### config.mk
export PLATFORM = asap7
export DESIGN_NAME = fetch_prefetch_unit
export DESIGN_NICKNAME = d
export VERILOG_FILES = /design/src/rtl/fetch_prefetch_unit_pkg.sv /design/src/rtl/fetch_prefetch_unit_queue.sv /design/src/rtl/fetch_prefetch_unit.sv
export SDC_FILE = /design/constraint.sdc
export NUM_CORES = 1
export LEC_CHECK = 0
export BUFFER_PORTS_ARGS = -buffer_cell BUFx2_ASAP7_75t_R
export CAP_MARGIN = 25
export CORE_MARGIN = 1.2
export CORE_UTILIZATION = 30
export CORNER = BC
export CTS_CLUSTER_DIAMETER = 40
export CTS_CLUSTER_SIZE = 16
export DETAILED_ROUTE_END_ITERATION = 16
export PLACE_DENSITY = 0.55
export SLEW_MARGIN = 30
export SYNTH_ARGS = -nofsm -noshare
export SYNTH_HDL_FRONTEND = slang
export SYNTH_SLANG_ARGS = --single-unit
### constraint.sdc
# times in ps, capacitances in fF
create_clock -name i_clk -period 340 [get_ports i_clk]
set_clock_uncertainty 10 [all_clocks]
set_input_delay 34 -clock i_clk [delete_from_list [all_inputs] [get_ports i_clk]]
set_output_delay 34 -clock i_clk [all_outputs]
set_load 1 [all_outputs]
### src/rtl/fetch_prefetch_unit_pkg.sv
// Shared defaults for the fetch stage and its prefetch queue.
package fetch_prefetch_unit_pkg;

    localparam int          NB_BITS           = 32;
    localparam logic [31:0] NOP_OPERATION     = 32'h0000_0000;
    localparam int          FETCH_QUEUE_DEPTH = 4;
    localparam int          IMEM_ADDR_BITS    = 10;

endpackage

### src/rtl/fetch_prefetch_unit_queue.sv
// First-word-fall-through FIFO holding fetched {pc+4, instr} pairs.
module fetch_queue #(
    parameter int WIDTH = 64,
    parameter int DEPTH = 4
) (
    input  logic                     i_clk,
    input  logic                     i_rst,
    input  logic                     i_push,
    input  logic                     i_pop,
    input  logic                     i_clear,
    input  logic [WIDTH-1:0]         i_data,
    output logic [WIDTH-1:0]         o_data,
    output logic [$clog2(DEPTH):0]   o_count,
    output logic                     o_empty
);

    localparam int AW = $clog2(DEPTH);
    localparam logic [AW:0] FULL = (AW+1)'(DEPTH);

    logic [WIDTH-1:0] r_mem [DEPTH];
    logic [AW-1:0]    r_rd_ptr;
    logic [AW-1:0]    r_wr_ptr;
    logic [AW:0]      r_count;
    logic             w_push;
    logic             w_pop;

    assign w_pop  = i_pop && (r_count != '0) && !i_clear;
    assign w_push = i_push && !i_clear && ((r_count != FULL) || w_pop);

    always_ff @(posedge i_clk or posedge i_rst) begin
        if (i_rst) begin
            r_rd_ptr <= '0;
            r_wr_ptr <= '0;
            r_count  <= '0;
        end else if (i_clear) begin
            r_rd_ptr <= '0;
            r_wr_ptr <= '0;
            r_count  <= '0;
        end else begin
            if (w_push) r_wr_ptr <= r_wr_ptr + AW'(1);
            if (w_pop)  r_rd_ptr <= r_rd_ptr + AW'(1);
            unique case ({w_push, w_pop})
                2'b10:   r_count <= r_count + (AW+1)'(1);
                2'b01:   r_count <= r_count - (AW+1)'(1);
                default: r_count <= r_count;
            endcase
        end
    end

    // Storage needs no reset; occupancy alone defines validity.
    always_ff @(posedge i_clk) begin
        if (w_push) r_mem[r_wr_ptr] <= i_data;
    end

    assign o_data  = r_mem[r_rd_ptr];
    assign o_count = r_count;
    assign o_empty = (r_count == '0);

endmodule

### src/rtl/fetch_prefetch_unit.sv
// Instruction fetch stage: sequential prefetch, redirects, flush, step mode.
module fetch_prefetch_unit #(
    parameter int          NB_BITS     = fetch_prefetch_unit_pkg::NB_BITS,
    parameter int          NB_ADDR     = fetch_prefetch_unit_pkg::IMEM_ADDR_BITS,
    parameter int          QUEUE_DEPTH = fetch_prefetch_unit_pkg::FETCH_QUEUE_DEPTH,
    parameter logic [31:0] NOP         = fetch_prefetch_unit_pkg::NOP_OPERATION
) (
    input  logic                           i_clk,
    input  logic                           i_rst,
    output logic                           o_imem_en,
    output logic [NB_ADDR-1:0]             o_imem_addr,
    input  logic [NB_BITS-1:0]             i_imem_data,
    output logic [NB_BITS-1:0]             o_if_id_instr,
    output logic [NB_BITS-1:0]             o_if_id_pc,
    output logic                           o_if_id_valid,
    output logic [NB_BITS-1:0]             o_pc_debug,
    output logic [$clog2(QUEUE_DEPTH):0]   o_queue_count,
    input  logic [NB_BITS-1:0]             i_brq_addr,
    input  logic [NB_BITS-1:0]             i_jmp_addr,
    input  logic                           i_ctr_beq,
    input  logic                           i_ctr_jmp,
    input  logic                           i_ctr_flush,
    input  logic                           i_pc_we,
    input  logic                           i_if_id_we,
    input  logic                           i_debug,
    input  logic                           i_step
);

    localparam int CW = $clog2(QUEUE_DEPTH) + 1;

    logic [NB_BITS-1:0]   r_pc;
    logic [NB_BITS-1:0]   r_inflight_pc;
    logic                 r_inflight;
    logic                 r_step_prev;

    logic                 w_gate;
    logic                 w_redirect;
    logic                 w_kill;
    logic [NB_BITS-1:0]   w_target;
    logic [CW-1:0]        w_count;
    logic                 w_empty;
    logic [2*NB_BITS-1:0] w_head;
    logic [NB_BITS-1:0]   w_head_pc;
    logic [NB_BITS-1:0]   w_head_instr;
    logic [CW:0]          w_used;
    logic                 w_credit;
    logic                 w_issue;
    logic                 w_push;
    logic                 w_pop;
    logic [NB_BITS-1:0]   w_pc_next;

    assign w_gate     = !i_debug || (i_step && !r_step_prev);
    assign w_redirect = i_ctr_jmp || i_ctr_beq;
    assign w_kill     = w_redirect || i_ctr_flush;
    assign w_target   = i_ctr_jmp ? i_jmp_addr : i_brq_addr;

    // Count queued plus in-flight words so a return can never overflow.
    assign w_used   = {1'b0, w_count} + (CW+1)'(r_inflight);
    assign w_credit = w_used < (CW+1)'(QUEUE_DEPTH);
    assign w_issue  = !i_rst && w_gate && i_pc_we && !w_kill && w_credit;

    assign w_push = r_inflight && !w_kill;
    assign w_pop  = !w_empty && i_if_id_we && w_gate && !w_kill;

    assign w_head_pc    = w_head[2*NB_BITS-1 -: NB_BITS];
    assign w_head_instr = w_head[NB_BITS-1:0];

    // Flush resumes at the oldest word that was discarded.
    always_comb begin
        w_pc_next = r_pc;
        if (w_redirect) begin
            w_pc_next = w_target;
        end else if (i_ctr_flush) begin
            if (!w_empty)        w_pc_next = w_head_pc - NB_BITS'(4);
            else if (r_inflight) w_pc_next = r_inflight_pc;
        end else if (w_issue) begin
            w_pc_next = r_pc + NB_BITS'(4);
        end
    end

    always_ff @(posedge i_clk or posedge i_rst) begin
        if (i_rst) begin
            r_pc          <= '0;
            r_inflight    <= 1'b0;
            r_inflight_pc <= '0;
            r_step_prev   <= 1'b0;
        end else begin
            r_pc        <= w_pc_next;
            r_inflight  <= w_issue;
            r_step_prev <= i_step;
            if (w_issue) r_inflight_pc <= r_pc;
        end
    end

    fetch_queue #(
        .WIDTH (2*NB_BITS),
        .DEPTH (QUEUE_DEPTH)
    ) u_queue (
        .i_clk   (i_clk),
        .i_rst   (i_rst),
        .i_push  (w_push),
        .i_pop   (w_pop),
        .i_clear (w_kill),
        .i_data  ({r_inflight_pc + NB_BITS'(4), i_imem_data}),
        .o_data  (w_head),
        .o_count (w_count),
        .o_empty (w_empty)
    );

    assign o_imem_en     = w_issue;
    assign o_imem_addr   = r_pc[NB_ADDR+1:2];
    assign o_if_id_valid = !w_empty;
    assign o_if_id_instr = w_empty ? NOP[NB_BITS-1:0] : w_head_instr;
    assign o_if_id_pc    = w_empty ? '0 : w_head_pc;
    assign o_pc_debug    = r_pc;
    assign o_queue_count = w_count;

endmodule

==> results.txt, run 1 <==
IR drop worst, VDD - 0.00390 V
Cell breakdown of the critical path - BUFx6f, BUFx10, OA211x2, OR4x1, OR5x1, BUFx3, NOR2x1, AO21x1, AO31x2, AO222x2
Share of the clock period used by the worst path - 100%
Clock transition at the register clock pins on the worst setup and hold paths after CTS - 12 ps
Most common cell in the synthesized netlist - AO21x1
Ant diodes - 0
Detailed placer's ending HPWL - 4770 um
Post-synthesis simple-gate area fraction - 24.0%
Capturing element type of the critical path - flip-flop
M2 usage in global routing - 20.2%
Arrival time worst endpoint - 384 ps
Core box area - 853 um^2
Number of distinct library cell variants in the gate-level netlist after synthesis - 39
Final weighted congestion in routability-driven placement - 0.556
Slowest CP cell - DFFASRHQNx1
Fraction of the yosys area taken by sequential cells - 39.7%
Fraction of layout instances using a drive strength above 1 - 45.1%
Area fraction in compound gates after synthesis - 25.8%
Leakage Power - 218 nW
Total wirelength of the detailed-routed design - 6910 um
M2 wire length - 2980 um
Grt ovf - 0
Number of cells on the worst reg-to-reg path - 10
Post-route design area - 313 um^2
Clock network latency to the later pin of the worst-skew pair - 73 ps
Adder-cell area share of the yosys netlist - 0%
Die boundary width - 31.7 um
Setup slack on the worst flop-to-flop path - 0.2 ps
Post-layout nets - 2661
Share of Yosys cell area claimed by the top area cell type - 29.0%
Synth Flop Type - DFFHQNx1
Global router's overall resource usage - 7.98%
Total I/O pin count - 216
# placed instances - 2538
Die area - 1010 um^2
Count of state elements after synthesis - 329
Number of H-tree levels - 1
Largest net degree at the start of global routing - 74
Required time of the worst setup path - 384 ps
Pin slew with the least headroom to its limit - 197 ps
M4 capacity usage during global routing - 1.77%
TritonCTS sink count - 329
Setup repair after global routing missed its margin - true
# Max-Cap Violations - 0
Count of buffers from port buffering - 215
Yosys top cell by area - DFFHQNx1
Final hold viol count - 0
Global-route wire length before repair - 10300 um
Die boundary height - 31.7 um
Number of detailed-routing iterations run before antenna repair - 4
Initial DRC count - 393
Share of synthesized flip-flops with an asynchronous set or reset - 22.2%
Worst path max stage delay - 46 ps
Final setup viols - 0
WL/cell - 2.44 um
Highest fanout seen on the critical path - 50
Xor/xnor share of the synthesized area - 2.92%
Post-Route Hold Slack - 4.81 ps
Peak Freq - 2.94 GHz
Mapped Cells - 2038
Most frequent cells after synthesis - AO21x1 (297), DFFHQNx1 (256), NAND2x1 (188)
Initial core utilization - 30.2%
Top area cells in the synthesized netlist - DFFHQNx1 (29%), DFFASRHQNx1 (11%), AO21x1 (10%)
Kind of critical path - flip-flop to flip-flop
Power density relative to cell area - 11600 nW/um^2
Hold Path Class - input port to flip-flop
Count of synthesis-stage warnings from yosys - 1
Buffer levels on the longest clock path - 3
Total via count after detailed routing - 20334
Routed wl M3 - 3200 um
Number of rows in the core area - 108
Final std cells w/o fill - 2834
Combinational family with the most area after synthesis - compound AO/OA/AOI/OAI gates
TritonCTS clock tree - done
Post-layout min period - 340 ps
Mean cell area of the mapped netlist - 0.127 um^2
Number of buffers created by CTS - 24
Run status - complete, no violations
Max-Slew Margin vs Limit - 38.3%
Gr busiest metal - M2
Area delta synth->final - 21.4%
Vias in the first global route - 18600
Routed Antenna Nets - 0
Number of cells on the worst hold path - 5
Final count of pins violating max slew - 0
Placed Area - 283 um^2
Element type at the critical path start - flip-flop
Remaining design rule violation count - 0
DR vias/cell - 7.18
M4 Routed Length - 611 um
M3 capacity usage during global routing - 15.8%
Cell area after synthesis - 258 um^2
Clock root cell - BUFx8
==> cell type report <==
class / count / area (um^2)
Fill cell: 4010 / 541
Multi-Input combinational cell: 1369 / 137
Sequential cell: 329 / 102
Timing Repair Buffer: 577 / 46.1
Clock buffer: 32 / 8.09
Inverter: 182 / 8.02
Tap cell: 271 / 7.90
Tie cell: 73 / 3.19
Clock inverter: 1 / 0.117
==> sequential cells by signal, indices dropped and copies added (netlist names) <==
signal	count
u_queue.r_mem	256
r_step_prev	1
r_inflight_pc	32
u_queue.r_wr_ptr	2
r_inflight	1
o_pc_debug	32
u_queue.o_count	3
u_queue.r_rd_ptr	2
==> cells in the final DEF, fill, tap and decap left out, types with 25 or more instances in the layout <==
cell type,instances
BUFx2,476
BUFx3,79
AO21x1,295
OR4x1,42
AND3x1,25
INVx1,178
OR2x2,35
NAND2x1,173
AND2x2,161
DFFHQNx1,256
OA21x2,115
XOR2x2,28
NOR2x1,165
TIEHIx1,73
OA211x2,130
OR3x1,33
DFFASRHQNx1,73
==> cells by family (layout without fill, tap and decap cells) <==
group / count (synthesis) / in the layout
XOR/XNOR: 47 / 47
AO/OA/AOI/OAI: 635 / 635
AND/OR/NAND/NOR: 687 / 687
other: 1 / 73
buffers and inverters: 339 / 792
flip-flops: 329 / 329
==> worst max-delay path: cells and delay by family, from the launching register on <==
family / cells / cell delay, ps
buf+inv: 3 / 60
compound gates: 4 / 91
simple gates: 3 / 85
flops: 1 / 46
==> worst paths after layout <==
check | startpoint | endpoint
worst max register to register | u_queue.r_rd_ptr[0]$_DFFE_PP0P_ | o_pc_debug[28]$_DFFE_PP0P_
worst min register to register | u_queue.r_mem[1][35]$_DFFE_PP_ | u_queue.r_mem[1][35]$_DFFE_PP_
worst min-delay path | i_imem_data[7] | u_queue.r_mem[3][7]$_DFFE_PP_
min in group asynchronous | i_rst | u_queue.o_count[2]$_DFFE_PP0P_
worst max-delay path | u_queue.r_rd_ptr[0]$_DFFE_PP0P_ | o_pc_debug[28]$_DFFE_PP0P_
max in group asynchronous | i_rst | o_pc_debug[20]$_DFFE_PP0P_
==> power breakdown <==
group          total, mW  internal [mW]  switching, mW
combinational      0.781          0.428          0.352
sequential          1.64           1.54          0.102
clock               1.21          0.662          0.544
total               3.62           2.63          0.998
==> metrics by stage <==
step           total power [mW]  worst slack [ps]  setup TNS, ps  utilization (%)
3_5_place_dp               2.38              13.7              0             33.2
3_3_place_gp               2.38              18.1              0             33.2
4_1_cts                    3.64             -2.79          -2.79             36.5
2_1_floorplan              2.20             -14.0           -154                -
6_report                   3.62             0.169              0             36.7
5_1_grt                    3.72             -4.60          -4.60             36.7
==> layer usage <==
metal  part of all wire (%)  up-vias
M1                        -     7828
M5                      1.6        0
M6                        0        0
M7                        0        -
M4                      8.8      109
M3                       46     1102
M2                       43    11295
==> timing repair <==
action / in CTS / in global routing
setup endpoints to repair: 34 / 30
setup buffers: 5 / 3
gates cloned: 1 / 3
endpoints found under the hold margin: 237 / 5
hold buffers: 252 / 1
pin swaps: 31 / 11
resized for setup: 20 / 20
Note: power is estimated with default switching activity, not from simulation.
==> inputs of run 2 (changes only) <==
- BUFFER_PORTS_ARGS: -buffer_cell BUFx2_ASAP7_75t_R -> -buffer_cell BUFx3_ASAP7_75t_R
==> run 2 against run 1 <==
Compared with the run above: the flow now finishes with violations (negative setup slack); worst hold slack got worse by 3.2 ps; wire length shrank 0.20%; register-to-register slack got worse by 3 ps; global-route usage hardly changed; sequential share of layout area fell by 0.37 points; sequential power about the same.
==> results.txt, run 2 (synthesis gave the netlist of run 1 again) <==
Global router's overall resource usage - 7.96%
Pin slew with the least headroom to its limit - 170 ps
# Max-Cap Violations - 0
Detailed placer's ending HPWL - 4740 um
Initial DRC count - 480
Max FFs per register - 256
Total via count after detailed routing - 20364
Ant diodes - 0
Clock root cell - BUFx8
Core utilization of the finished layout - 37.1%
Total I/O pin count - 216
Count of buffers from port buffering - 215
Setup repair after global routing missed its margin - true
TritonCTS sink count - 329
Largest Register - u_queue.r_mem
Clock transition at the register clock pins on the worst setup and hold paths after CTS - 11 ps
Peak Freq - 2.91 GHz
Power density relative to cell area - 11500 nW/um^2
M3 capacity usage during global routing - 15.6%
Capturing element type of the critical path - flip-flop
Grt ovf - 0
Leakage Power - 223 nW
Post-layout worst setup margin - -3.14 ps
Arrival time worst endpoint - 388 ps
Routed Antenna Nets - 0
Die boundary width - 31.7 um
Kind of critical path - flip-flop to flip-flop
Remaining design rule violation count - 0
Final count of pins violating max slew - 0
Gr busiest metal - M2
Required time of the worst setup path - 385 ps
Total wirelength of the detailed-routed design - 6890 um
Final weighted congestion in routability-driven placement - 0.556
Highest fanout seen on the critical path - 59
DR vias/cell - 7.15
Number of buffers created by CTS - 24
Die boundary height - 31.7 um
Number of detailed-routing iterations run before antenna repair - 4
Global-route wire length before repair - 10300 um
Max-Slew Margin vs Limit - 46.9%
Vias in the first global route - 18665
Post-layout min period - 343 ps
Setup TNS Final - -3.17 ps
IR drop worst, VDD - 0.00569 V
WL/cell - 2.42 um
Post-Route Hold Slack - 1.64 ps
Core box area - 853 um^2
M2 usage in global routing - 20.0%
Element type at the critical path start - flip-flop
Post-layout nets - 2675
Most frequent cells in the layout - AO21x1 (295), BUFx3 (293), BUFx2 (275), DFFHQNx1 (256), NAND2x1 (185)
Final hold viol count - 0
Most common cell after layout, fill and taps aside - AO21x1
TritonCTS clock tree - done
Initial core utilization - 30.2%
Share of the clock period used by the worst path - 101%
Largest net degree at the start of global routing - 106
Hold Path Class - input port to asynchronous set/reset pin
Area delta synth->final - 22.8%
Number of rows in the core area - 108
Fraction of layout instances using a drive strength above 1 - 45.0%
Die area - 1010 um^2
Buffer levels on the longest clock path - 3
Final setup viols - 2
M4 capacity usage during global routing - 2.15%
Run status - finished with violations
Number of H-tree levels - 1
Violated checks - negative setup slack
Clock network latency to the later pin of the worst-skew pair - 72 ps
==> run 2: changes by cell type in the layout (fill, tap and decap cells not counted), sizes merged <==
cell  previous run  this run
BUF            609       622
==> run 2: metal layers <==
| metal | part of all wire [%] | wire, um |
|---|---|---|
| M7 | 0 | 0 |
| M6 | 0 | 0 |
| M5 | 1.7 | 119 |
| M4 | 9.7 | 665 |
| M3 | 46 | 3160 |
| M2 | 43 | 2940 |
==> run 2: worst paths after layout <==
path,start,to,slack [ps],depth (start not counted)
worst max register to register,u_queue.r_rd_ptr[0]$_DFFE_PP0P_,o_pc_debug[24]$_DFFE_PP0P_,-3,11
min in group i_clk,i_imem_data[6],u_queue.r_mem[2][6]$_DFFE_PP_,5,5
worst min-delay path,i_rst,u_queue.o_count[1]$_DFFE_PP0P_,2,6
worst min register to register,u_queue.r_mem[1][35]$_DFFE_PP_,u_queue.r_mem[1][35]$_DFFE_PP_,28,1
worst max-delay path,u_queue.r_rd_ptr[0]$_DFFE_PP0P_,o_pc_debug[24]$_DFFE_PP0P_,-3,11
max in group asynchronous,i_rst,r_inflight_pc[30]$_DFFE_PP0P_,254,6
==> run 2: cell type report <==
cell class,count,area [um^2]
clock inverters,1,0.117
fillers,4001,537
clock buffers,31,8.02
inverters,182,8.02
flip-flops and latches,329,102
well taps,271,7.90
repair buffers,591,50.4
multi-input cells,1369,137
tie cells,73,3.19
==> run 2: where the power goes <==
| group | switching, mW | total [mW] | internal [mW] |
|---|---|---|---|
| clock network | 0.542 | 1.20 | 0.657 |
| logic | 0.356 | 0.811 | 0.455 |
| registers | 0.0988 | 1.64 | 1.54 |
| total | 0.997 | 3.65 | 2.65 |
==> run 2: timing repair <==
action	in CTS	in global routing
pin swaps	0	6
setup buffers	0	6
setup endpoints to repair	27	50
gates cloned	0	2
hold buffers	269	0
resized for setup	5	15
endpoints found under the hold margin	238	0
==> run 2: metrics by stage <==
step / cells / total power [mW] / setup WS [ps] / cell area [um^2]
global route: 2847 / 3.75 / -14.6 / 316
detailed placement: 2538 / 2.40 / 19.5 / 287
global placement: 2538 / 2.40 / 21.0 / 287
CTS: 2839 / 3.66 / 0.961 / 315
finish: 2847 / 3.65 / -3.14 / 316
floorplan: 2110 / 2.20 / -14.0 / 261
==> run 2: critical path, stage by stage, from the launching register on <==
cell and delay (ps):
DFFASRHQNx1 45, BUFx6f 18, BUFx24 23, NAND2x1 10, OA211x2 29, OR2x6 21, OR5x1 36, OR4x1 30
XOR2x2 25, AO21x1 15, AO222x2 19, BUFx2 12
==> inputs of run 3 (changes only) <==
- SYNTH_HIERARCHICAL: unset -> 1
- SYNTH_MINIMUM_KEEP_SIZE: unset -> 0
==> run 3 against run 2 <==
Compared with the run above: the flow still finishes with violations (negative setup slack); power is 3.6% lower; worst hold slack improved by 2.5 ps; non-clock buffer count up 2; largest cell class unchanged; fmax shrank 12%; synthesized cell count increased by 3.9%; utilization is 0.78 points lower; sequential share of layout area fell by 0.72 points; first-iteration DRC count shrank 14%; flip-flop and latch count unchanged; clock-buffer cell count grew 4; wire length is 11% higher; largest power group unchanged; highest routed layer is now M6.
==> results.txt, run 3 <==
Area fraction in compound gates after synthesis - 33.3%
Number of buffers created by CTS - 24
Final hold viol count - 0
Initial core utilization - 30.4%
Most common cell in the synthesized netlist - AO21x1
Element type at the critical path start - flip-flop
Share of synthesized flip-flops with an asynchronous set or reset - 22.2%
Mean cell area of the mapped netlist - 0.128 um^2
Cell breakdown of the critical path - BUFx6f, BUFx12f, BUFx16f, NAND2x1, OA211x2, AO21x1, AND2x2, BUFx3
DR vias/cell - 7.48
Slowest CP cell - DFFASRHQNx1
Number of H-tree levels - 1
Crit path max-delay family - buffers and inverters
Clock network latency to the later pin of the worst-skew pair - 75 ps
Clock root cell - BUFx8
Leakage Power - 228 nW
Max FFs per register - 256
Mapped Cells - 2117
Required time of the worst setup path - 296 ps
Total via count after detailed routing - 21734
Most common cell after layout, fill and taps aside - AO21x1
Power density relative to cell area - 10900 nW/um^2
Vias in the first global route - 19758
Post-Route Hold Slack - 4.15 ps
Total I/O pin count - 216
Count of state elements after synthesis - 329
IR drop worst, VDD - 0.00460 V
Arrival time worst endpoint - 346 ps
Fraction of layout instances using a drive strength above 1 - 37.5%
Largest Register - u_queue/r_mem
Top area cells in the synthesized netlist - DFFHQNx1 (28%), AO21x1 (12%), DFFASRHQNx1 (10%)
Number of detailed-routing iterations run before antenna repair - 4
Share of Yosys cell area claimed by the top area cell type - 27.5%
M2 wire length - 3100 um
Final weighted congestion in routability-driven placement - 0.578
Global-route wire length before repair - 11400 um
Largest net degree at the start of global routing - 85
Post-layout nets - 2723
Die boundary height - 32.5 um
Final setup viols - 13
Number of rows in the core area - 110
Highest fanout seen on the critical path - 84
Buffer levels on the longest clock path - 3
Capturing element type of the critical path - output pin
Ant diodes - 0
Global router's overall resource usage - 8.52%
WL/cell - 2.64 um
Area delta synth->final - 19.3%
TritonCTS clock tree - done
Kind of critical path - flip-flop to output pin
Total wirelength of the detailed-routed design - 7670 um
Die area - 1050 um^2
Clock transition at the register clock pins on the worst setup and hold paths after CTS - 12 ps
Violated checks - negative setup slack
Overall power consumption - 3.52 mW
Count of buffers from port buffering - 215
Routed wl M3 - 3700 um
Setup repair after global routing missed its margin - true
Die boundary width - 32.5 um
Final count of pins violating max slew - 0
Detailed placer's ending HPWL - 5190 um
Most frequent cells after synthesis - AO21x1 (385), DFFHQNx1 (256), AOI21x1 (212)
Setup TNS Final - -474 ps
Count of synthesis-stage warnings from yosys - 33
Peak Freq - 2.57 GHz
M4 Routed Length - 730 um
Crit path buffers/inverters - 4
Run status - finished with violations
Worst path max stage delay - 49 ps
Number of distinct library cell variants in the gate-level netlist after synthesis - 45
Post-layout worst setup margin - -49.9 ps
Initial DRC count - 411
TritonCTS sink count - 329
Most frequent cells in the layout - AO21x1 (382), BUFx3 (288), BUFx2 (280), DFFHQNx1 (256), AOI21x1 (212)
Grt ovf - 0
Share of the clock period used by the worst path - 115%
Post-synthesis simple-gate area fraction - 16.8%
Remaining design rule violation count - 0
Synth Flop Type - DFFHQNx1
Yosys top cell by area - DFFHQNx1
Pin slew with the least headroom to its limit - 207 ps
Core box area - 892 um^2
Combinational family with the most area after synthesis - compound AO/OA/AOI/OAI gates
# Max-Cap Violations - 0
Adder-cell area share of the yosys netlist - 0%
Max-Slew Margin vs Limit - 35.2%
Post-layout min period - 390 ps
Cell area after synthesis - 271 um^2
Xor/xnor share of the synthesized area - 2.31%
Fraction of the yosys area taken by sequential cells - 37.7%
Number of inserted filler cells in the final layout - 4218
Routed Antenna Nets - 0
Hold Path Class - input port to flip-flop
## run 3: worst reg2reg max path, delay by kind of cell, from the launching register on
kind	cells	stage delay (ps)
AND/OR/NAND/NOR	6	156
AO/OA/AOI/OAI	3	57
buffers and inverters	3	55
flip-flops	1	48
## run 3: through the flow
step	cells	setup WS, ps	utilization (%)	instance area (um^2)
global placement	2596	7.35	33.0	295
global route	2904	-6.14	36.3	324
floorplan	2188	-4.81	-	275
CTS	2904	1.60	36.2	323
detailed placement	2596	4.06	33.0	295
finish	2904	-49.9	36.3	324
## run 3: final timing paths
kind	startpoint	cells after the start	slack (ps)	endpoint
max	u_queue/r_rd_ptr[0]$_DFFE_PP0P_	8	-50	o_if_id_instr[21]
max in group asynchronous	i_rst	7	218	o_pc_debug[12]$_DFFE_PP0P_
min	i_jmp_addr[12]	5	4	o_pc_debug[12]$_DFFE_PP0P_
min reg2reg	u_queue/r_mem[0][29]$_DFFE_PP_	2	35	u_queue/r_mem[0][29]$_DFFE_PP_
min in group asynchronous	i_rst	7	16	u_queue/o_count[2]$_DFFE_PP0P_
max reg2reg	u_queue/r_rd_ptr[0]$_DFFE_PP0P_	12	1	o_pc_debug[30]$_DFFE_PP0P_
## run 3: kinds of logic after synthesis
logic type / count (synthesis)
XOR/XNOR: 39
flip-flops: 329
buffers and inverters: 380
other: 2
AND/OR/NAND/NOR: 503
AO/OA/AOI/OAI: 864
## run 3: report_power, final
group / total, mW / switching (mW) / internal, mW
logic: 0.718 / 0.328 / 0.389
clock network: 1.22 / 0.551 / 0.672
registers: 1.57 / 0.0819 / 1.49
## run 3: area by class of cell
type	count	area, um^2	share of cell area (%)
clock buffers	35	8.31	2.57
clock inverters	1	0.117	0.0360
inverters	191	8.40	2.59
multi-input cells	1406	143	44.0
flip-flops and latches	329	102	31.6
well taps	276	8.05	2.49
tie cells	73	3.19	0.986
repair buffers	593	50.8	15.7
## run 3: per-layer routing
layer	share of wire, %	global-route usage (%)
M7	0	0
M6	0.065	0
M5	1.6	0.890
M4	9.5	2.22
M3	48	17.6
M2	40	20.5
## run 3: what timing repair did
item,in CTS,in global routing
hold buffers,270,0
setup buffers,2,0
gates resized for setup,9,12
endpoints found under the hold margin,210,0
setup endpoints to repair,32,41
pin swaps,1,3
